File: config.mk
export PLATFORM = asap7
export DESIGN_NAME = procesador
export DESIGN_NICKNAME = d
export VERILOG_FILES = /design/src/rtl/procesador_pkg.sv /design/src/rtl/procesador_unidad_funcional.sv /design/src/rtl/procesador.sv
export SDC_FILE = /design/constraint.sdc
export NUM_CORES = 1
export LEC_CHECK = 0
export BUFFER_PORTS_ARGS = -buffer_cell BUFx2_ASAP7_75t_R
export CAP_MARGIN = 20
export CORE_UTILIZATION = 45
export CORNER = WC
export DETAILED_ROUTE_END_ITERATION = 8
export PLACE_DENSITY = 0.64
export SYNTH_ARGS = -nofsm -noshare
export SYNTH_HDL_FRONTEND = slang
export SYNTH_SLANG_ARGS = --single-unit
File: constraint.sdc
# times in ps, capacitances in fF
create_clock -name clock -period 1220 [get_ports clock]
set_clock_uncertainty 20 [all_clocks]
set_input_delay 122 -clock clock [delete_from_list [all_inputs] [get_ports clock]]
set_output_delay 122 -clock clock [all_outputs]
set_load 2 [all_outputs]
File: src/rtl/procesador_pkg.sv
// Shared opcode constants, tag bit positions and the status-tag layout for the procesador datapath.
// Latency: none (declarations only).
// Backpressure: not applicable.
package procesador_pkg;

    // Function unit operation select (G_sel)
    localparam logic [3:0] G_PASS_A     = 4'b0000;
    localparam logic [3:0] G_INC_A      = 4'b0001;
    localparam logic [3:0] G_ADD        = 4'b0010;
    localparam logic [3:0] G_ADD_INC    = 4'b0011;
    localparam logic [3:0] G_ADD_NOT_B  = 4'b0100;
    localparam logic [3:0] G_SUB        = 4'b0101;
    localparam logic [3:0] G_DEC_A      = 4'b0110;
    localparam logic [3:0] G_PASS_A_ALT = 4'b0111;
    localparam logic [3:0] G_AND        = 4'b1000;
    localparam logic [3:0] G_OR         = 4'b1001;
    localparam logic [3:0] G_XOR        = 4'b1010;
    localparam logic [3:0] G_NOT_A      = 4'b1011;
    localparam logic [3:0] G_PASS_B     = 4'b1100;
    localparam logic [3:0] G_NOT_B      = 4'b1101;
    localparam logic [3:0] G_ZERO       = 4'b1110;
    localparam logic [3:0] G_ONES       = 4'b1111;

    // Shifter operation select (H_sel)
    localparam logic [1:0] H_PASS_B = 2'b00;
    localparam logic [1:0] H_SHR    = 2'b01;
    localparam logic [1:0] H_SHL    = 2'b10;
    localparam logic [1:0] H_ZERO   = 2'b11;

    // Tag bit indices within Tags
    localparam int TAG_V = 3;
    localparam int TAG_C = 2;
    localparam int TAG_N = 1;
    localparam int TAG_Z = 0;

    // Packed so that v lands on bit 3 and z on bit 0
    typedef struct packed {
        logic v;
        logic c;
        logic n;
        logic z;
    } tags_t;

endpackage

File: src/rtl/procesador_unidad_funcional.sv
// Function unit: ALU, shifter, F select and status tags.
// Latency: purely combinational, F and tags follow a/b/selects in the same cycle.
// Backpressure: none; always accepts operands.
//   a, b         : A and B bus operands
//   g_sel, h_sel : ALU and shifter operation selects
//   mf_sel       : 0 = ALU result, 1 = shifter result
//   f, tags      : function output and {V,C,N,Z}
module unidad_funcional
    import procesador_pkg::*;
#(
    parameter int m = 8
) (
    input  logic [m-1:0] a,
    input  logic [m-1:0] b,
    input  logic [3:0]   g_sel,
    input  logic [1:0]   h_sel,
    input  logic         mf_sel,
    output logic [m-1:0] f,
    output logic [3:0]   tags
);

    logic [m-1:0] addend;
    logic         carry_in;
    logic [m:0]   sum;
    logic [m-1:0] alu_res;
    logic         alu_c;
    logic         alu_v;
    logic [m-1:0] shift_res;
    tags_t        tag_s;

    // Second addend and carry-in for the arithmetic half of the opcode space
    always_comb begin
        addend   = '0;
        carry_in = 1'b0;
        case (g_sel)
            G_INC_A:     carry_in = 1'b1;
            G_ADD:       addend   = b;
            G_ADD_INC: begin
                addend   = b;
                carry_in = 1'b1;
            end
            G_ADD_NOT_B: addend   = ~b;
            G_SUB: begin
                addend   = ~b;
                carry_in = 1'b1;
            end
            G_DEC_A:     addend   = '1;
            default: begin
                addend   = '0;
                carry_in = 1'b0;
            end
        endcase
    end

    assign sum = {1'b0, a} + {1'b0, addend} + {{m{1'b0}}, carry_in};

    always_comb begin
        alu_res = sum[m-1:0];
        alu_c   = 1'b0;
        alu_v   = 1'b0;
        if (g_sel[3] == 1'b0) begin
            alu_c = sum[m];
            // Signed overflow: equal addend signs, result sign differs
            alu_v = (a[m-1] == addend[m-1]) && (sum[m-1] != a[m-1]);
        end else begin
            case (g_sel)
                G_AND:   alu_res = a & b;
                G_OR:    alu_res = a | b;
                G_XOR:   alu_res = a ^ b;
                G_NOT_A: alu_res = ~a;
                G_PASS_B: alu_res = b;
                G_NOT_B: alu_res = ~b;
                G_ZERO:  alu_res = '0;
                default: alu_res = '1;
            endcase
        end
    end

    always_comb begin
        case (h_sel)
            H_PASS_B: shift_res = b;
            H_SHR:    shift_res = {1'b0, b[m-1:1]};
            H_SHL:    shift_res = {b[m-2:0], 1'b0};
            default:  shift_res = '0;
        endcase
    end

    assign f = mf_sel ? shift_res : alu_res;

    // Carry and overflow only meaningful for the ALU path
    assign tag_s.v = mf_sel ? 1'b0 : alu_v;
    assign tag_s.c = mf_sel ? 1'b0 : alu_c;
    assign tag_s.n = f[m-1];
    assign tag_s.z = (f == '0);
    assign tags    = tag_s;

endmodule

File: src/rtl/procesador.sv
// Four-register datapath: register file, A/B bus muxes and write-back around the function unit.
// Latency: outputs combinational; write-back lands on the next rising clock edge.
// Backpressure: none; a write happens every edge where Load_en[D_sel] is set.
//   clock, reset         : rising-edge clock, async active-high reset
//   A_sel, B_sel, D_sel  : A read, B read and write-back register indices
//   Cons_IN, Data_IN     : constant operand and external write-back data
//   G_sel, H_sel         : ALU / shifter op selects
//   MB_sel, MF_sel, MD_sel: B source, F source, write-back source
//   Load_en              : per-register write enable
//   Tags, Address_out, Data_out : {V,C,N,Z}, A bus, B bus
module procesador
    import procesador_pkg::*;
#(
    parameter int m = 8
) (
    input  logic         clock,
    input  logic         reset,
    input  logic [1:0]   A_sel,
    input  logic [1:0]   B_sel,
    input  logic [1:0]   D_sel,
    input  logic [m-1:0] Cons_IN,
    input  logic [m-1:0] Data_IN,
    input  logic [3:0]   G_sel,
    input  logic [1:0]   H_sel,
    input  logic         MB_sel,
    input  logic         MF_sel,
    input  logic         MD_sel,
    input  logic [3:0]   Load_en,
    output logic [3:0]   Tags,
    output logic [m-1:0] Address_out,
    output logic [m-1:0] Data_out
);

    logic [m-1:0] regs [4];
    logic [m-1:0] a_bus;
    logic [m-1:0] b_bus;
    logic [m-1:0] f;
    logic [m-1:0] d_bus;

    assign a_bus       = regs[A_sel];
    assign b_bus       = MB_sel ? Cons_IN : regs[B_sel];
    assign Address_out = a_bus;
    assign Data_out    = b_bus;

    unidad_funcional #(
        .m(m)
    ) u_unidad_funcional (
        .a      (a_bus),
        .b      (b_bus),
        .g_sel  (G_sel),
        .h_sel  (H_sel),
        .mf_sel (MF_sel),
        .f      (f),
        .tags   (Tags)
    );

    assign d_bus = MD_sel ? Data_IN : f;

    // Only the enable bit of the addressed register matters; reads see the
    // old value until the edge since there is no bypass path.
    always_ff @(posedge clock or posedge reset) begin
        if (reset) begin
            for (int i = 0; i < 4; i++) begin
                regs[i] <= '0;
            end
        end else if (Load_en[D_sel]) begin
            regs[D_sel] <= d_bus;
        end
    end

endmodule

File: asap7_excerpts/config.mk
# Some lines of asap7/config.mk
# The design's config.mk overrides what is set with ?=.
export DONT_USE_CELLS          = *x1p*_ASAP7* *xp*_ASAP7*
export DONT_USE_CELLS          += SDF* ICG*
export PLACE_DENSITY ?= 0.60
export MIN_ROUTING_LAYER       ?= M2
export MIN_CLK_ROUTING_LAYER   ?= M4
export MAX_ROUTING_LAYER       ?= M7
File: asap7_excerpts/tech.lef
# Some lines of asap7/lef/asap7_tech_1x_201209.lef
LAYER M1
  TYPE ROUTING ;
  DIRECTION VERTICAL ;
  PITCH 0.036 ;
  WIDTH 0.018 ;
END M1
LAYER M2
  TYPE ROUTING ;
  DIRECTION HORIZONTAL ;
  WIDTH 0.018 ;
  PITCH 0.045 0.036 ;
END M2
LAYER M3
  TYPE ROUTING ;
  DIRECTION VERTICAL ;
  PITCH 0.036 ;
  WIDTH 0.018 ;
END M3
LAYER M4
  TYPE ROUTING ;
  DIRECTION HORIZONTAL ;
  PITCH 0.048 ;
  WIDTH 0.024 ;
END M4
LAYER M5
  TYPE ROUTING ;
  DIRECTION VERTICAL ;
  PITCH 0.048 ;
  WIDTH 0.024 ;
END M5
LAYER M6
  TYPE ROUTING ;
  DIRECTION HORIZONTAL ;
  PITCH 0.064 ;
  WIDTH 0.032 ;
END M6
LAYER M7
  TYPE ROUTING ;
  DIRECTION VERTICAL ;
  PITCH 0.064 ;
  WIDTH 0.032 ;
  TYPE ROUTING ;
  DIRECTION VERTICAL ;
END M7
# Some lines of asap7/lef/asap7sc7p5t_28_R_1x_220121a.lef
SITE asap7sc7p5t
  CLASS CORE ;
  SIZE 0.054 BY 0.270 ;
END asap7sc7p5t
File: asap7_excerpts/setRC.tcl
# Some lines of asap7/setRC.tcl
# Resistance in kohm and capacitance in fF, per um of wire. Final timing uses extracted values instead.
set_layer_rc -layer M2 -resistance 4.62311E-02 -capacitance 1.84542E-01
set_layer_rc -layer M3 -resistance 3.63251E-02 -capacitance 1.53955E-01
set_layer_rc -layer M4 -resistance 2.03083E-02 -capacitance 1.89434E-01
set_layer_rc -layer M5 -resistance 1.93005E-02 -capacitance 1.71593E-01
set_layer_rc -layer M6 -resistance 1.18619E-02 -capacitance 1.76146E-01
set_layer_rc -layer M7 -resistance 1.25311E-02 -capacitance 1.47030E-01
set_wire_rc -signal -resistance 3.23151E-02 -capacitance 1.73323E-01
set_wire_rc -clock -resistance 5.13971E-02 -capacitance 1.44549E-01
File: asap7_excerpts/cells.lib
/* An excerpt, not the whole library; the values are those that the flow read. It holds, for a
   selection of cell families, the type with the most total area after synthesis of run 1. Some
   cells of the worst setup path after layout of run 1 are included. Some of that path's arcs have
   their delay table, with only the index points near the path's slews and loads. Where several
   tables fit an arc's edges, the slowest sets its delay; tables that set no delay on this path are
   left out. The other tables are samples, cut to their first index points. Units and nominal
   conditions, the same in each file, are given once. Other cells, attributes and tables are
   omitted. */
/* asap7/lib/NLDM/asap7sc7p5t_AO_RVT_SS_nldm_211120.lib.gz */
library (asap7sc7p5t_AO_RVT_SS_nldm_211120) {
  delay_model : table_lookup;
  capacitive_load_unit (1,ff);
  leakage_power_unit : "1pW";
  time_unit : "1ps";
  voltage_unit : "1V";
  nom_temperature : 100;
  nom_voltage : 0.63;
  operating_conditions (PVT_0P63V_100C) {
    process : 1;
    temperature : 100;
    voltage : 0.63;
  }
  lu_table_template (delay_template_7x7_x1) {
    variable_1 : input_net_transition;
    variable_2 : total_output_net_capacitance;
  }
  cell (AO21x1_ASAP7_75t_R) {
    area : 0.08748;
    leakage_power () {
      value : 1595.57;
    }
    pin (Y) {
      direction : output;
      function : "(A1 * A2) + (B)";
      max_capacitance : 46.08;
    }
    pin (A1) {
      direction : input;
      capacitance : 0.514506;
    }
    pin (A2) {
      direction : input;
      capacitance : 0.528252;
    }
    pin (B) {
      direction : input;
      capacitance : 0.529141;
    }
  }
  cell (AO221x1_ASAP7_75t_R) {
    area : 0.1458;
    pin (Y) {
      direction : output;
      function : "(A1 * A2) + (B1 * B2) + (C)";
      max_capacitance : 46.08;
      timing () {
        related_pin : "A2";
        timing_sense : positive_unate;
        timing_type : combinational;
        when : "(A1 * !B1 * !B2 * !C)";
        cell_rise (delay_template_7x7_x1) {
          index_1 ("10, 20");
          index_2 ("1.44, 2.88");
          values ( \
            "44.6127, 54.8704", \
            "47.2351, 57.4805" \
          );
        }
      }
    }
    pin (A1) {
      direction : input;
      capacitance : 0.437155;
    }
    pin (A2) {
      direction : input;
      capacitance : 0.404668;
    }
    pin (B1) {
      direction : input;
      capacitance : 0.483656;
    }
    pin (B2) {
      direction : input;
      capacitance : 0.451061;
    }
    pin (C) {
      direction : input;
      capacitance : 0.447895;
    }
  }
}
/* asap7/lib/NLDM/asap7sc7p5t_INVBUF_RVT_SS_nldm_220122.lib.gz */
library (asap7sc7p5t_INVBUF_RVT_SS_nldm_211120) {
  lu_table_template (delay_template_7x7_x1) {
    variable_1 : input_net_transition;
    variable_2 : total_output_net_capacitance;
  }
  cell (BUFx2_ASAP7_75t_R) {
    area : 0.0729;
    pin (Y) {
      direction : output;
      function : "A";
      max_capacitance : 92.16;
      timing () {
        related_pin : "A";
        timing_sense : positive_unate;
        timing_type : combinational;
        cell_rise (delay_template_7x7_x1) {
          index_1 ("5, 10, 20, 40");
          index_2 ("1.44, 2.88, 5.76, 11.52, 23.04, 46.08");
          values ( \
            "24.4071, 29.7048, 39.3654, 58.0474, 95.0163, 168.819", \
            "26.3042, 31.6256, 41.1868, 59.9505, 96.839, 170.67", \
            "29.897, 35.1704, 44.8399, 63.53, 100.531, 174.337", \
            "36.702, 41.9959, 51.6744, 70.2806, 107.291, 181.112" \
          );
        }
      }
    }
    pin (A) {
      direction : input;
      capacitance : 0.5065;
    }
  }
  cell (INVx1_ASAP7_75t_R) {
    area : 0.04374;
    pin (Y) {
      direction : output;
      function : "!A";
      max_capacitance : 46.08;
      timing () {
        related_pin : "A";
        timing_sense : negative_unate;
        timing_type : combinational;
        cell_fall (delay_template_7x7_x1) {
          index_1 ("40, 80, 160");
          index_2 ("1.44, 2.88, 5.76, 11.52");
          values ( \
            "23.5335, 31.9242, 45.8725, 73.6283", \
            "32.2549, 44.0278, 61.344, 89.3587", \
            "43.8698, 60.0924, 84.6722, 119.795" \
          );
        }
      }
    }
    pin (A) {
      direction : input;
      capacitance : 0.578766;
    }
  }
}
/* asap7/lib/NLDM/asap7sc7p5t_OA_RVT_SS_nldm_211120.lib.gz */
library (asap7sc7p5t_OA_RVT_SS_nldm_211120) {
  lu_table_template (delay_template_7x7_x1) {
    variable_1 : input_net_transition;
    variable_2 : total_output_net_capacitance;
  }
  cell (OA211x2_ASAP7_75t_R) {
    area : 0.11664;
    pin (Y) {
      direction : output;
      function : "(A1 * B * C) + (A2 * B * C)";
      max_capacitance : 92.16;
      timing () {
        related_pin : "A2";
        timing_sense : positive_unate;
        timing_type : combinational;
        cell_fall (delay_template_7x7_x1) {
          index_1 ("40, 80, 160");
          index_2 ("1.44, 2.88, 5.76");
          values ( \
            "58.2497, 64.3504, 74.0541", \
            "70.5449, 76.6304, 86.3603", \
            "88.66, 95.2225, 105.325" \
          );
        }
      }
    }
    pin (A1) {
      direction : input;
      capacitance : 0.452518;
    }
    pin (A2) {
      direction : input;
      capacitance : 0.481403;
    }
    pin (B) {
      direction : input;
      capacitance : 0.364942;
    }
    pin (C) {
      direction : input;
      capacitance : 0.375156;
    }
  }
  cell (OA21x2_ASAP7_75t_R) {
    area : 0.10206;
    leakage_power () {
      value : 2495.68;
    }
    pin (Y) {
      direction : output;
      function : "(A1 * B) + (A2 * B)";
      max_capacitance : 92.16;
    }
    pin (A1) {
      direction : input;
      capacitance : 0.513005;
    }
    pin (A2) {
      direction : input;
      capacitance : 0.542924;
    }
    pin (B) {
      direction : input;
      capacitance : 0.531608;
    }
  }
}
/* asap7/lib/NLDM/asap7sc7p5t_SEQ_RVT_SS_nldm_220123.lib */
library (asap7sc7p5t_SEQ_RVT_SS_nldm_220123) {
  power_lut_template (passive_power_template_7x1) {
    variable_1 : input_transition_time;
  }
  cell (DFFASRHQNx1_ASAP7_75t_R) {
    area : 0.37908;
    leakage_power () {
      value : 4004.39;
    }
    pin (QN) {
      direction : output;
      function : "IQN";
      max_capacitance : 46.08;
    }
    pin (CLK) {
      direction : input;
      capacitance : 0.433982;
      internal_power () {
        when : "(!D * !RESETN * !SETN * !QN)";
        rise_power (passive_power_template_7x1) {
          index_1 ("5, 10, 20");
          values ( \
            "0.212268, 0.210696, 0.208206" \
          );
        }
      }
    }
    pin (D) {
      direction : input;
      capacitance : 0.527811;
    }
    pin (RESETN) {
      direction : input;
      capacitance : 0.704025;
    }
    pin (SETN) {
      direction : input;
      capacitance : 1.02641;
    }
    ff (IQN,IQNN) {
      clear : "!SETN";
      clocked_on : "CLK";
      next_state : "!D";
      preset : "!RESETN";
    }
  }
}
/* asap7/lib/NLDM/asap7sc7p5t_SIMPLE_RVT_SS_nldm_211120.lib.gz */
library (asap7sc7p5t_SIMPLE_RVT_SS_nldm_211120) {
  lu_table_template (delay_template_7x7_x1) {
    variable_1 : input_net_transition;
    variable_2 : total_output_net_capacitance;
  }
  power_lut_template (power_template_7x7_x1) {
    variable_1 : input_transition_time;
    variable_2 : total_output_net_capacitance;
  }
  cell (AND5x1_ASAP7_75t_R) {
    area : 0.11664;
    pin (Y) {
      direction : output;
      function : "(A * B * C * D * E)";
      max_capacitance : 368.64;
      timing () {
        related_pin : "D";
        timing_sense : positive_unate;
        timing_type : combinational;
        cell_rise (delay_template_7x7_x1) {
          index_1 ("20, 40, 80, 160");
          index_2 ("5.76, 11.52");
          values ( \
            "94.3421, 132.114", \
            "97.9564, 135.735", \
            "104.178, 141.967", \
            "114.341, 152.516" \
          );
        }
      }
    }
    pin (A) {
      direction : input;
      capacitance : 0.481024;
    }
    pin (B) {
      direction : input;
      capacitance : 0.433086;
    }
    pin (C) {
      direction : input;
      capacitance : 0.431762;
    }
    pin (D) {
      direction : input;
      capacitance : 0.431474;
    }
    pin (E) {
      direction : input;
      capacitance : 0.469494;
    }
  }
  cell (FAx1_ASAP7_75t_R) {
    area : 0.20412;
    pin (CON) {
      direction : output;
      function : "(!A * !B) + (!A * !CI) + (!B * !CI)";
      max_capacitance : 46.08;
      timing () {
        related_pin : "CI";
        timing_sense : negative_unate;
        timing_type : combinational;
        when : "(!A * B)";
        cell_rise (delay_template_7x7_x1) {
          index_1 ("10, 20, 40");
          index_2 ("1.44, 2.88");
          values ( \
            "38.8267, 57.3897", \
            "41.5366, 60.1928", \
            "47.5405, 66.3862" \
          );
        }
      }
    }
    pin (SN) {
      direction : output;
      function : "(A * B * !CI) + (A * !B * CI) + (!A * B * CI) + (!A * !B * !CI)";
      max_capacitance : 46.08;
    }
    pin (A) {
      direction : input;
      capacitance : 1.68142;
    }
    pin (B) {
      direction : input;
      capacitance : 1.83977;
    }
    pin (CI) {
      direction : input;
      capacitance : 1.3961;
    }
  }
  cell (NAND2x1_ASAP7_75t_R) {
    area : 0.08748;
    leakage_power () {
      value : 1019.9;
    }
    pin (Y) {
      direction : output;
      function : "(!A) + (!B)";
      max_capacitance : 46.08;
      internal_power () {
        related_pin : "B";
        rise_power (power_template_7x7_x1) {
          index_1 ("5, 10");
          index_2 ("0.72, 1.44, 2.88");
          values ( \
            "0.154834, 0.159677, 0.1632", \
            "0.148475, 0.154539, 0.158739" \
          );
        }
      }
    }
    pin (A) {
      direction : input;
      capacitance : 0.924899;
    }
    pin (B) {
      direction : input;
      capacitance : 0.924444;
    }
  }
}
-- Word-level counts from Yosys, hierarchy flattened
Cells that the tools add are included.
- register bits: 32
- input bits: 37
- muxes and demuxes: 23
- magnitude comparators: 5
- bitwise operators: 8
- reductions and logical operators: 7
- $add $sub $neg: 2
- eq/ne operators: 17
- operators by type and width (operator ; number):
    8-bit two-way mux ; 9
    8-bit one-hot mux with 7 select lines ; 1
    8-bit one-hot mux with 3 select lines ; 2
    8-bit binary-select mux with 2-bit select ; 2
    32-bit bitwise mux ; 1
    4-bit == test, second input constant ; 7
    8-bit demux with 2-bit select ; 1
    8-bit NOT ; 2
    4-bit by 3-bit == test with 1-bit output, second input constant ; 3
    8-bit by 8-bit adder with 9-bit output ; 1
    9-bit by 1-bit adder with 9-bit output ; 1
    3-bit >= comparator, second input constant ; 3
    2-bit NOT with 3-bit output ; 3
    8-bit bitwise AND ; 1
    4-bit by 2-bit == test with 1-bit output, second input constant ; 2
    8-bit logical NOT ; 1
    8-bit OR ; 1
    8-bit XOR ; 1
    1-bit two-way mux ; 6
    4-bit by 1-bit == test with 1-bit output, second input constant ; 1
    2-bit OR reduction ; 2
    2-bit by 3-bit < comparator with 1-bit output, second input constant ; 1
    3-bit by 1-bit < comparator with 1-bit output, second input constant ; 1
    3-bit OR reduction ; 1
    other kinds (7) ; 8

-- Depth between registers and ports, before layout
Gate-level depths: netlist of run 1.
- word-level depth: 13
- gate-level depth with buffers: 18
- depth with buffers taken out: 15

-- Hierarchy
A second synthesis of run 1 with hierarchy kept.
- cells, all modules: 524
- area total of the unflattened synthesis: 60.740 um2
- by module, submodules not included (module ; instances ; area each (um2) ; cells an instance ; sequential area each (um2)):
    procesador ; 1 ; 32.863 ; 243 ; 12.131
    unidad_funcional ; 1 ; 27.877 ; 281 ; 0.000

-- Least setup slack after synthesis of run 1
OpenSTA, ideal clock, no wires.
- path kind: input -> output
- start: in B_sel[0]
- end: out Tags[0]
- data arrival time: 818.4 ps
- cell stages on the path: 15
- slack: 259.6 ps
- cell sequence: BUFx6f > BUFx6f > OA211x2 > OA31x2 > BUFx2 > OA211x2 > BUFx2 > FAx1 > INVx1 > FAx1 > XNOR2x2 > XNOR2x2 > AO221x1 > AND5x1 > AND3x1
- longest elaborated chain between the ends: 12
- elaborated cells between the ends (all ways): 17
- classes of those cells: add/sub: 2; mux: 9; bitwise: 5; reduce/logical: 1
- RTL lines (item ; line ; RTL):
    start: declaration ; procesador.sv:19 ; input logic [1:0] B_sel,
    2-bit NOT with 3-bit output (implied by the code) (*) ; procesador.sv:41 ; assign b_bus = MB_sel ? Cons_IN : regs[B_sel];
    8-bit binary-select mux with 2-bit select (*) ; procesador.sv:41 ;
    8-bit two-way mux (implied by the code) (*) (2 in a row) ; procesador.sv:41 ;
    8-bit two-way mux (*) ; procesador.sv:41 ;
    via Data_out[0] ; procesador.sv:31 ; output logic [m-1:0] Data_out
    8-bit NOT ; procesador_unidad_funcional.sv:42, procesador_unidad_funcional.sv:44, procesador_unidad_funcional.sv:72 ;
    8-bit one-hot mux with 3 select lines ; procesador_unidad_funcional.sv:35 ; case (g_sel)
    8-bit by 8-bit adder with 9-bit output ; procesador_unidad_funcional.sv:55 ; assign sum = {1'b0, a} + {1'b0, addend} + {{m{1'b0}}, carry_in};
    9-bit by 1-bit adder with 9-bit output ; procesador_unidad_funcional.sv:55 ;
    8-bit two-way mux ; procesador_unidad_funcional.sv:61 ; if (g_sel[3] == 1'b0) begin
    8-bit two-way mux (*) ; procesador_unidad_funcional.sv:88 ; assign f = mf_sel ? shift_res : alu_res;
    8-bit logical NOT (*) ; procesador_unidad_funcional.sv:94 ; assign tag_s.z = (f == '0);
    end: declaration ; procesador.sv:29 ; output logic [3:0] Tags,
Mark *: on every way through the listed nets, which the timed path passes. The rest lies on a longest branch. The select of a mux whose other input is x is not followed.

-- Worst setup path after layout of run 1
- start: in B_sel[0]
- end: out Tags[0]
- longest elaborated chain between the ends: 12
- elaborated cells between the ends (all ways): 17
- classes of those cells: add/sub: 2; mux: 9; bitwise: 5; reduce/logical: 1
- RTL lines (item ; line):
    2-bit NOT with 3-bit output (implied by the code) (*) ; procesador.sv:41
    8-bit binary-select mux with 2-bit select (*) ; procesador.sv:41
    8-bit two-way mux (implied by the code) (*) (2 in a row) ; procesador.sv:41
    8-bit two-way mux (*) ; procesador.sv:41
    8-bit NOT ; procesador_unidad_funcional.sv:42, procesador_unidad_funcional.sv:44, procesador_unidad_funcional.sv:72
    8-bit one-hot mux with 3 select lines ; procesador_unidad_funcional.sv:35
    8-bit by 8-bit adder with 9-bit output ; procesador_unidad_funcional.sv:55
    9-bit by 1-bit adder with 9-bit output ; procesador_unidad_funcional.sv:55
    8-bit two-way mux ; procesador_unidad_funcional.sv:61
    8-bit two-way mux (*) ; procesador_unidad_funcional.sv:88
    8-bit logical NOT (*) ; procesador_unidad_funcional.sv:94
Mark *: on every way between the ends. The rest lies on a longest branch, timed or not. The select of a mux whose other input is x is not followed.

-- Use of the excerpt's cells after synthesis of run 1
- cells by type (cell ; number ; area of all instances (um2)):
    DFFASRHQNx1 ; 32 ; 12.131
    NAND2x1 ; 54 ; 4.724
    OA21x2 ; 43 ; 4.389
    OA211x2 ; 33 ; 3.849
    AO21x1 ; 39 ; 3.412
    BUFx2 ; 29 ; 2.114
    INVx1 ; 48 ; 2.100
    AO221x1 ; 4 ; 0.583
    FAx1 ; 2 ; 0.408
    AND5x1 ; 2 ; 0.233
    other types (33) ; 215 ; 24.363
    all cells ; 501 ; 58.305

-- Cell delays on the worst setup path of the routed design of run 1
Loads are pin plus wire capacitance. Wire resistance can move a delay away from a plain table lookup.
- path kind: input -> output
- input arrival: 122.0 ps
- arcs (cell ; pins ; edges ; wire delay to the input (ps) ; slew at the input (ps) ; output load (fF) ; arc delay (ps) ; arrival at the output (ps)):
    BUFx2 ; A -> Y ; rise -> rise ; 0.0 ; 0.1 ; 15.91 ; 68.2 ; 190.3
    INVx1 ; A -> Y ; rise -> fall ; 2.8 ; 125.8 ; 5.51 ; 72.4 ; 265.4
    OA211x2 ; C -> Y ; fall -> fall ; 0.1 ; 84.4 ; 0.97 ; 82.2 ; 347.8
    OA31x2 ; A2 -> Y ; fall -> fall ; 0.1 ; 22.2 ; 6.96 ; 57.3 ; 405.1
    OA211x2 ; A2 -> Y ; fall -> fall ; 0.5 ; 49.2 ; 1.45 ; 61.1 ; 466.7
    FAx1 ; CI -> CON ; fall -> rise ; 0.1 ; 24.0 ; 2.71 ; 59.2 ; 526.0
    INVx1 ; A -> Y ; rise -> fall ; 0.2 ; 110.7 ; 1.87 ; 40.7 ; 566.8
    FAx1 ; B -> CON ; fall -> rise ; 0.1 ; 45.4 ; 1.64 ; 55.2 ; 622.1
    XNOR2x2 ; A -> Y ; rise -> fall ; 0.1 ; 79.2 ; 0.87 ; 68.5 ; 690.7
    XNOR2x2 ; B -> Y ; fall -> rise ; 0.1 ; 17.3 ; 0.60 ; 42.9 ; 733.7
    AO221x1 ; A2 -> Y ; rise -> rise ; 0.0 ; 14.0 ; 2.17 ; 50.7 ; 784.5
    AND5x1 ; D -> Y ; rise -> rise ; 0.3 ; 42.6 ; 1.18 ; 68.3 ; 853.0
    AND3x1 ; C -> Y ; rise -> rise ; 0.2 ; 31.0 ; 0.60 ; 38.5 ; 891.7
    BUFx2 ; A -> Y ; rise -> rise ; 0.1 ; 18.7 ; 2.23 ; 32.2 ; 924.0
- data arrival time: 924.3 ps
- data required time: 1078.0 ps
- slack: 153.7 ps

==> results by group, run 1 <==
Run status
  – Outcome: finished clean

Clocking
  – Sink Count: 32
  – # Post-CTS Setup Buffers: 0
  – CTS tree: built
  – Clock latency on the worst-skew pair: roughly 79 ps
  – CTS Hold Bufs: 0
  – Clock slew at reported path FFs: roughly 31 ps
  – CTS H-Tree Depth: 2
  – Root Driver: BUFx4
  – CTS Buffer Depth: 2
  – Cts bufs inserted: 5
  – CTS resizes: 0

Global route
  – GRT overflow: 0
  – Vias in the first global route: 4382
  – GRT Util Overall: 0.0936
  – Largest net degree at the start of global routing: 33
  – First-pass GRT wire length: ~2200 um

Power and ir drop
  – Peak VDD IR: 0.553 mV
  – PD cells: around 1800 mW/mm2
  – Leakage: 595 nW
  – Total Power: approximately 0.00012 W

Placement
  – Gpl congestion: approximately 0.56
  – Placed cell count: between 600 and 700
  – Port bufs: 56
  – Dpl hpwl: approximately 1100 um
  – Setup Slack @ Placement: approximately 160 ps

Timing
  – Final worst slack: approximately 150 ps
  – Fin. max-slew vios: 0
  – Period utilization: 0.874
  – Slew HR: 0.321
  – Sum Neg Setup Slack: 0 ps
  – Hold_ws: roughly 70 ps
  – Final period demand of the worst path: 1066 ps
  – Worst-Margin Slew: approximately 220 ps
  – RSZ-0062 raised after global routing: no
  – Final Hold Viols: 0
  – Fmax: 0.938 GHz
  – Finish-stage setup viols: 0

Logic synthesis
  – Post-Syn Instances: roughly 500
  – Sequential element share of the synthesized area: 0.208
  – Synth cell types: 43
  – Dominant cell type by area after synthesis: DFFASRHQNx1
  – Synthesized area per cell: 0.116 um2
  – Most common cell in the netlist: NAND2x1
  – Synth Register Bits: 32
  – Asr flop ratio synth: 1.00
  – Mapped Area: slightly below 60 um2
  – Synth cell count leaders: NAND2x1, INVx1, OA21x2, AO21x1, AND2x2
  – Top FF cell, synth: DFFASRHQNx1
  – Synth Warn #: 1
  – Largest cells by area after synthesis: DFFASRHQNx1, NAND2x1, OA21x2, OA211x2, AO21x1
  – Top-area cell type share of the netlist area: 0.208

Routing
  – Via count: 4821
  – Vias per cell: 7.47
  – Drt first pass iters: 4
  – DR DRC count: 0
  – Routed WL: 1390 um
  – Final ANT Viol Nets: 0
  – Initial DRC Count: 58
  – Avg WL per Cell: approximately 2.1 um

Die
  – FP Rows: 41
  – I/O pin count: 57
  – Die width: approximately 13 um
  – Die Y: 13.4 um
  – Placeable Area: 126 um2
  – Starting density of the core: 0.464
  – Die ar.: between 150 and 200 um2

Setup path
  – Crit path required time: 1078 ps
  – Crit path largest cell delay: between 80 and 90 ps
  – Crit path DAT: ~920 ps
  – Startpoint Class: primary input
  – CP endpoint kind: output port
  – Crit path buffers/inverters: 4
  – Crit path max-delay family: compound AO/OA/AOI/OAI gates
  – WS Path Type: primary input to output port
  – Critical Path Slowest Stage Cell: OA211x2
  – R2R Path Start: regs[0]
  – Largest fanout on the critical path: 22
  – Setup crit start: B_sel[0]
  – Crit path cell chain: BUFx2 -> INVx1 -> OA211x2 -> OA31x2 -> OA211x2 -> FAx1 -> INVx1 -> FAx1 -> XNOR2x2 -> XNOR2x2 -> AO221x1 -> AND5x1 -> AND3x1 -> BUFx2

Final layout
  – Share of layout cells above drive strength 1: 0.394
  – Flip-flop count of the largest register after layout: 32
  – Regs by FF count: regs x32
  – Area grow syn2layout: 10.2%
  – Finished Layout Cells: about 650
  – Largest Register: regs
  – Antenna Cells: 0
  – Final nets: roughly 600

Hold path
  – Worst Hold Class: primary input to async pin

Job
  – Max-cap violations: 0
==> worst paths after layout <==
check                           endpoint  slack, ps  cells past startpoint
worst min-delay path             regs[9]         69                      2
worst max-delay path             Tags[0]        154                     14
max in group asynchronous       regs[23]       1056                      2
worst min register to register  regs[27]         82                      2
worst max register to register   regs[6]        415                     15
min in group clock               regs[7]         82                      3
==> power by group <==
group	total, W	switching, W	internal [W]
clock network	0.0000173	0.00000797	0.00000933
registers	0.0000335	0.00000437	0.0000290
logic	0.0000655	0.0000338	0.0000313
==> metrics by stage <==
stage | instance area (um2) | utilization
after floorplan | 59.7 | -
after global placement | 63.4 | 0.505
after detailed placement | 63.4 | 0.505
after CTS | 64.3 | 0.512
final | 64.3 | 0.512
after global routing | 64.3 | 0.512
==> cells in the final DEF, fill, tap and decap left out, drive strengths merged <==
| master | n |
|---|---|
| AOI221 | 10 |
| BUF | 63 |
| OAI21 | 4 |
| NOR2 | 24 |
| NAND3 | 4 |
| AND3 | 19 |
| XNOR2 | 11 |
| AND4 | 4 |
| AO31 | 1 |
| OA21 | 43 |
| OA22 | 4 |
| OA31 | 3 |
| AO211 | 2 |
| NOR3 | 3 |
| AOI211 | 4 |
| AO32 | 3 |
| AND2 | 36 |
| OR4 | 3 |
| MAJ | 4 |
| AO22 | 3 |
| AOI22 | 1 |
| OA211 | 33 |
| DFFASRHQN | 32 |
| TIEHI | 32 |
| FA | 2 |
| OR2 | 12 |
| AO21 | 39 |
| AND5 | 2 |
| OR3 | 24 |
| AOI21 | 25 |
| NAND2 | 54 |
| AO221 | 4 |
| INV | 55 |
==> kinds of logic after synthesis <==
| family | count (synthesis) | synth area share |
|---|---|---|
| AOI/OAI and AO/OA | 179 | 0.364 |
| xor gates and xnor gates | 11 | 0.0305 |
| adders and majority gates | 6 | 0.0160 |
| buffers and inverters | 87 | 0.0898 |
| DFF | 32 | 0.208 |
| other | 1 | 0.000750 |
| and+or+nand+nor | 185 | 0.291 |
==> layout make-up <==
class / instances / area (um2)
flip-flops and latches: 32 / 12.1
clock inverters: 1 / 0.0729
fillers: 706 / 61.3
inverters: 54 / 2.49
well taps: 82 / 2.39
tie cells: 32 / 1.40
repair buffers: 56 / 4.08
clock buffers: 7 / 0.787
multi-input cells: 381 / 40.9
==> worst register-to-register path: stages, from the launching register on <==
cell and delay [ps]:
DFFASRHQNx1 115, NAND2x1 31, OA211x2 44, OA31x2 62, NAND2x1 19, OA211x2 59
FAx1 59, INVx1 41, FAx1 55, INVx1 23, MAJx2 43, AOI21x1 24
OA211x2 51, OA21x2 41, OA31x2 52, OA22x2 37
==> metal layers <==
layer,GRT usage,vias to the layer above,wire length [um]
M2,0.215,2668,518
M4,0.0140,42,119
M6,0,0,0
M1,-,1838,-
M3,0.199,273,704
M7,0,-,0
M5,0.0245,0,43
Power figures use the tool's default switching activity.
==> run 2, diff against run 1 <==
Settings changed: ABC_AREA set to 1, CTS_BUF_LIST set to BUFx16f_ASAP7_75t_R, SKIP_CTS_REPAIR_TIMING set to 1.
==> run 2 against run 1 <==
Total power rose by 11%. Clock-buffer cell count fell by 2. Critical endpoint unchanged. Largest power group unchanged. Cell area rose by 6.9%. Utilization fell by 0.45 points. Non-clock buffer count rose by 3. Critical path type unchanged. Routed wire length rose by 3.8%.
==> results by group, run 2 <==
Run status
  – Outcome: finished clean

Clocking
  – CTS Buffer Depth: 2
  – Sink Count: 32
  – Root Driver: BUFx16f
  – Cts bufs inserted: 5
  – Clock latency on the worst-skew pair: around 56 ps
  – CTS H-Tree Depth: 2
  – Clock slew at reported path FFs: about 14 ps
  – CTS tree: built

Power and ir drop
  – Peak VDD IR: 0.980 mV
  – Comb pwr share: 0.499
  – Sw frac: 0.416
  – Leakage: ~650 nW
  – Clock share of power: 0.259
  – PD cells: 1890 mW/mm2
  – Cell internal pwr: approximately 0.000075 W
  – Seq pwr share: 0.242
  – Net Sw Power: 0.0000539 W

Logic synthesis
  – Post-Syn Instances: 557
  – Synth cell types: 39
  – Synth Warn #: 1
  – Dominant cell type by area after synthesis: DFFASRHQNx1
  – Largest cells by area after synthesis: DFFASRHQNx1, AOI21x1, AO21x1, NAND2x1, NOR2x1
  – Top FF cell, synth: DFFASRHQNx1
  – Sequential element share of the synthesized area: 0.196
  – Synth cell count leaders: AOI21x1, INVx1, AO21x1, NAND2x1, NOR2x1
  – Synthesized area per cell: 0.111 um2
  – Top-area cell type share of the netlist area: 0.196
  – Mapped Area: between 60 and 70 um2
  – Asr flop ratio synth: 1.00
  – Most common cell in the netlist: AOI21x1
  – Synth Register Bits: 32

Timing
  – Period utilization: 0.824
  – Slew HR: 0.184
  – RSZ-0062 raised after global routing: no
  – Worst-Margin Slew: 261 ps
  – Sum Neg Setup Slack: 0 ps
  – Fin. max-slew vios: 0
  – Finish-stage setup viols: 0
  – Hold_ws: approximately 89 ps
  – Final worst slack: 215 ps
  – Final period demand of the worst path: between 1000 and 1500 ps
  – Final Hold Viols: 0
  – Fmax: approximately 1 GHz

Routing
  – Avg WL per Cell: between 2 and 2.5 um
  – Vias per cell: about 7.0
  – Routed WL: 1440 um
  – Drt first pass iters: 5
  – Final ANT Viol Nets: 0
  – Via count: roughly 4900
  – Initial DRC Count: 58
  – DR DRC count: 0

Setup path
  – Startpoint Class: primary input
  – Critical Path Slowest Stage Cell: FAx1
  – CP endpoint kind: output port
  – Crit path DAT: ~860 ps
  – Crit path required time: around 1100 ps
  – WS Path Type: primary input to output port
  – Crit path largest cell delay: ~110 ps
  – Largest fanout on the critical path: 17
  – Worst path most repeated cell: OAI21x1
  – Crit path cell chain: BUFx2 -> INVx11 -> OA21x2 -> OAI21x1 -> AOI21x1 -> AO21x1 -> AO21x1 -> FAx1 -> INVx1 -> FAx1 -> AO21x1 -> OAI21x1 -> NOR2x1 -> OAI21x1 -> AOI21x1 -> OAI21x1 -> NOR3x1 -> BUFx2

Global route
  – Largest net degree at the start of global routing: 33
  – First-pass GRT wire length: around 2300 um
  – GRT Util Overall: 0.0948
  – Vias in the first global route: 4668
  – GRT overflow: 0

Final layout
  – Area grow syn2layout: 11.1%
  – Regs by FF count: regs x32
  – Commonest non-fill, non-tap cell in the layout: AOI21x1
  – Final Cell Area: between 60 and 70 um2
  – Most frequent cells in the layout: AOI21x1, INVx1, AO21x1, BUFx2, NAND2x1
  – Flip-flop count of the largest register after layout: 32
  – Largest Register: regs
  – Final nets: 661
  – Finished Layout Cells: approximately 700
  – Antenna Cells: 0
  – Share of layout cells above drive strength 1: 0.213

Die
  – Die width: between 10 and 15 um
  – Die ar.: 188 um2
  – Placeable Area: around 140 um2
  – FP Rows: 43
  – Die Y: around 14 um
  – Starting density of the core: 0.457
  – I/O pin count: between 50 and 60

Placement
  – Port bufs: 56
  – Placed cell count: 701
  – Post-DP Area: 66.9 um2
  – Setup Slack @ Placement: between 200 and 250 ps
  – Dpl hpwl: between 1000 and 1500 um
  – Gpl congestion: roughly 0.57

Hold path
  – Worst Hold Class: flip-flop to flip-flop

Job
  – Max-cap violations: 0
==> run 2: cell types whose count changed after synthesis, sizes merged, moves of 7 or more <==
cell and change:
XNOR2 -11, OR3 -20, AND2 -19, OR2 -11
OA211 -32, INV +37, AOI221 -7, NAND2 +8
AO21 +20, NAND3 +7, OA21 -24, AOI21 +65
NOR2 +33, OAI21 +33
==> run 2: cell type report <==
class | instances | area (um2)
clock buffers | 5 | 1.60
clock inverters | 3 | 0.190
fillers | 748 | 66.7
inverters | 91 | 4.56
multi-input cells | 401 | 42.0
flip-flops and latches | 32 | 12.1
well taps | 86 | 2.51
tie cells | 32 | 1.40
repair buffers | 59 | 4.30
==> run 2: worst max-delay path, delay by kind of cell <==
family / cells / cell delay [ps]
compound gates: 10 / 336
fa+ha+maj: 2 / 138
simple gates: 2 / 50
buf+inv: 4 / 207
==> run 2: through the flow <==
stage / util / total power, W
2_1_floorplan: - / 0.0000875
3_3_place_gp: 0.494 / 0.0000953
3_5_place_dp: 0.494 / 0.0000961
4_1_cts: 0.507 / 0.000130
5_1_grt: 0.507 / 0.000134
6_report: 0.507 / 0.000130
==> run 2: cell families (layout without fill, tap and decap cells) <==
logic type	Yosys count	after routing	share of synthesized area
AOI/OAI and AO/OA	223	223	0.398
buffers and inverters	123	158	0.124
xor gates and xnor gates	3	3	0.00778
adders and majority gates	2	2	0.00660
and+or+nand+nor	173	173	0.267
other	1	32	0.000707
DFF	32	32	0.196
==> run 2: path summary, 6_finish.rpt <==
kind / start / to / slack [ps] / cells past startpoint
worst max register to register: regs[16] / regs[12] / 436 / 16
max in group asynchronous: reset / regs[0] / 1031 / 2
worst min register to register: regs[28] / regs[28] / 89 / 3
worst max-delay path: B_sel[0] / Tags[0] / 215 / 18
min in group asynchronous: reset / regs[19] / 105 / 2
worst min-delay path: regs[28] / regs[28] / 89 / 3
==> run 2: power by group through the flow <==
stage,Sequential (W),Combinational (W),Clock [W]
after floorplan,0.0000313,0.0000562,0
after global placement,0.0000316,0.0000637,0
after detailed placement,0.0000316,0.0000644,0
after CTS,0.0000313,0.0000647,0.0000339
after global routing,0.0000316,0.0000682,0.0000347
final,0.0000313,0.0000647,0.0000335
==> run 2: layer usage <==
metal | global-route usage | routed length (um)
M5 | 0.0263 | 44
M3 | 0.211 | 766
M6 | 0 | 0
M2 | 0.205 | 524
M7 | 0 | 0
M4 | 0.0127 | 103
==> run 3, diff against run 2 <==
Settings changed: PLACE_DENSITY 0.64 to 0.66.
Clock period 1220 ps to 909 ps, I/O delays scaled along.
==> run 3 against run 2 <==
Total power increased by 34%. Sequential power grew 35%. Combinational power rose by 35%. Clock-buffer cell count did not move. Hold slack worse by 16 ps. Critical path type unchanged.
==> results by group, run 3 (synthesized netlist as in run 2, its figures left out) <==
Placement
  – Gpl congestion: between 0.5 and 0.6
  – Post-DP Area: slightly below 70 um2
  – Placed cell count: between 700 and 800
  – Dpl hpwl: between 1000 and 1500 um
  – Port bufs: between 50 and 60

Routing
  – Routed WL: between 1000 and 1500 um
  – DR DRC count: 0
  – Vias per cell: 6.96
  – Initial DRC Count: a little over 90
  – Final ANT Viol Nets: 0
  – Avg WL per Cell: approximately 1.9 um
  – Drt first pass iters: 2
  – Via count: ~5000

Global route
  – GRT overflow: 0
  – First-pass GRT wire length: around 2300 um
  – Vias in the first global route: between 4000 and 5000
  – GRT Util Overall: 0.0923
  – Largest net degree at the start of global routing: 33

Final layout
  – Multi-input logic area: ~42 um2
  – Antenna Cells: 0
  – Final Cell Area: 69.5 um2
  – Share of layout cells above drive strength 1: 0.227
  – Commonest non-fill, non-tap cell in the layout: AOI21x1
  – Finished Layout Cells: 720
  – Most frequent cells in the layout: AOI21x1, INVx1, BUFx2
  – Register area: between 10 and 15 um2
  – Regs by FF count: regs x32
  – Area grow syn2layout: 12.4%
  – Fillers: just under 800
  – Flip-flop count of the largest register after layout: 32
  – Largest Register: regs
  – Final nets: between 600 and 700

Clocking
  – Sink Count: 32
  – CTS H-Tree Depth: 2
  – Clock latency on the worst-skew pair: 55 ps
  – CTS Buffer Depth: 2
  – CTS tree: built
  – Root Driver: BUFx16f
  – Cts bufs inserted: 5
  – Clock slew at reported path FFs: 14 ps

Setup path
  – CP endpoint kind: output port
  – Crit path DAT: between 700 and 800 ps
  – Largest fanout on the critical path: 10
  – R2R cell count: 16
  – WS Path Type: primary input to output port
  – Crit path required time: approximately 800 ps
  – Startpoint Class: primary input

Die
  – Die width: 13.7 um
  – Die ar.: 188 um2
  – I/O pin count: 57
  – Placeable Area: ~140 um2
  – FP Rows: 43
  – Starting density of the core: 0.457
  – Die Y: 13.7 um

Power and ir drop
  – PD cells: approximately 2500 mW/mm2
  – Total Power: approximately 0.00017 W
  – Peak VDD IR: between 1 and 1.5 mV
  – Leakage: between 600 and 700 nW

Timing
  – RSZ-0062 raised after global routing: no
  – Final Hold Viols: 0
  – Finish-stage setup viols: 0
  – Period utilization: 0.955
  – Fin. max-slew vios: 0
  – Fmax: 1.15 GHz
  – Final period demand of the worst path: approximately 870 ps
  – Slew HR: 0.150
  – Sum Neg Setup Slack: 0 ps
  – Worst-Margin Slew: 272 ps

Job
  – Max-cap violations: 0

Hold path
  – Worst Hold Class: primary input to async pin

Run status
  – Outcome: finished clean
-- run 3: metal layers --
metal  vias up  wire length [um]  GRT usage
M1        1951                 -          -
M2        2753               492      0.196
M3         261               761      0.211
M4          44                99    0.00999
M5           0                42     0.0256
M6           0                 0          0
M7           -                 0          0
-- run 3: stage by stage --
step	util	setup slack, ps	hold slack [ps]
floorplan	-	81.9	82.8
global placement	0.501	47.3	87.6
detailed placement	0.501	35.8	90.1
CTS	0.513	31.0	75.0
global route	0.513	4.76	79.2
finish	0.513	41.1	72.4
-- run 3: path summary, 6_finish.rpt --
check	from	end	slack, ps
min	reset	regs[0]	72
max	B_sel[0]	Tags[0]	41
max in group asynchronous	reset	regs[20]	749
max reg2reg	regs[16]	regs[20]	161
min in group clock	Data_IN[3]	regs[3]	79
min reg2reg	regs[30]	regs[30]	91
-- run 3: where the power goes --
part	switching, W	total, W	internal [W]
Sequential	0.00000341	0.0000421	0.0000386
Combinational	0.0000547	0.0000875	0.0000323
Clock	0.0000135	0.0000435	0.0000300
Total	0.0000716	0.000173	0.000101
-- run 3: worst max-delay path, stage by stage --
cell,delay (ps)
BUFx2,57
INVx11,27
OA21x2,44
OAI21x1,15
AOI21x1,38
AO21x1,42
AO21x1,38
FAx1,31
INVx1,40
FAx1,104
AO21x1,43
OAI21x1,29
NOR2x1,25
OAI21x1,19
AOI21x1,27
OAI21x1,18
NOR3x1,23
BUFx2,39
-- run 3: area by class of cell --
class	count	share of cell area
Clock inverter	2	0.00168
Sequential cell	32	0.175
Tap cell	86	0.0361
Clock buffer	5	0.0231
Inverter	91	0.0657
Timing Repair Buffer	71	0.0745
Multi-Input combinational cell	401	0.604
Tie cell	32	0.0201
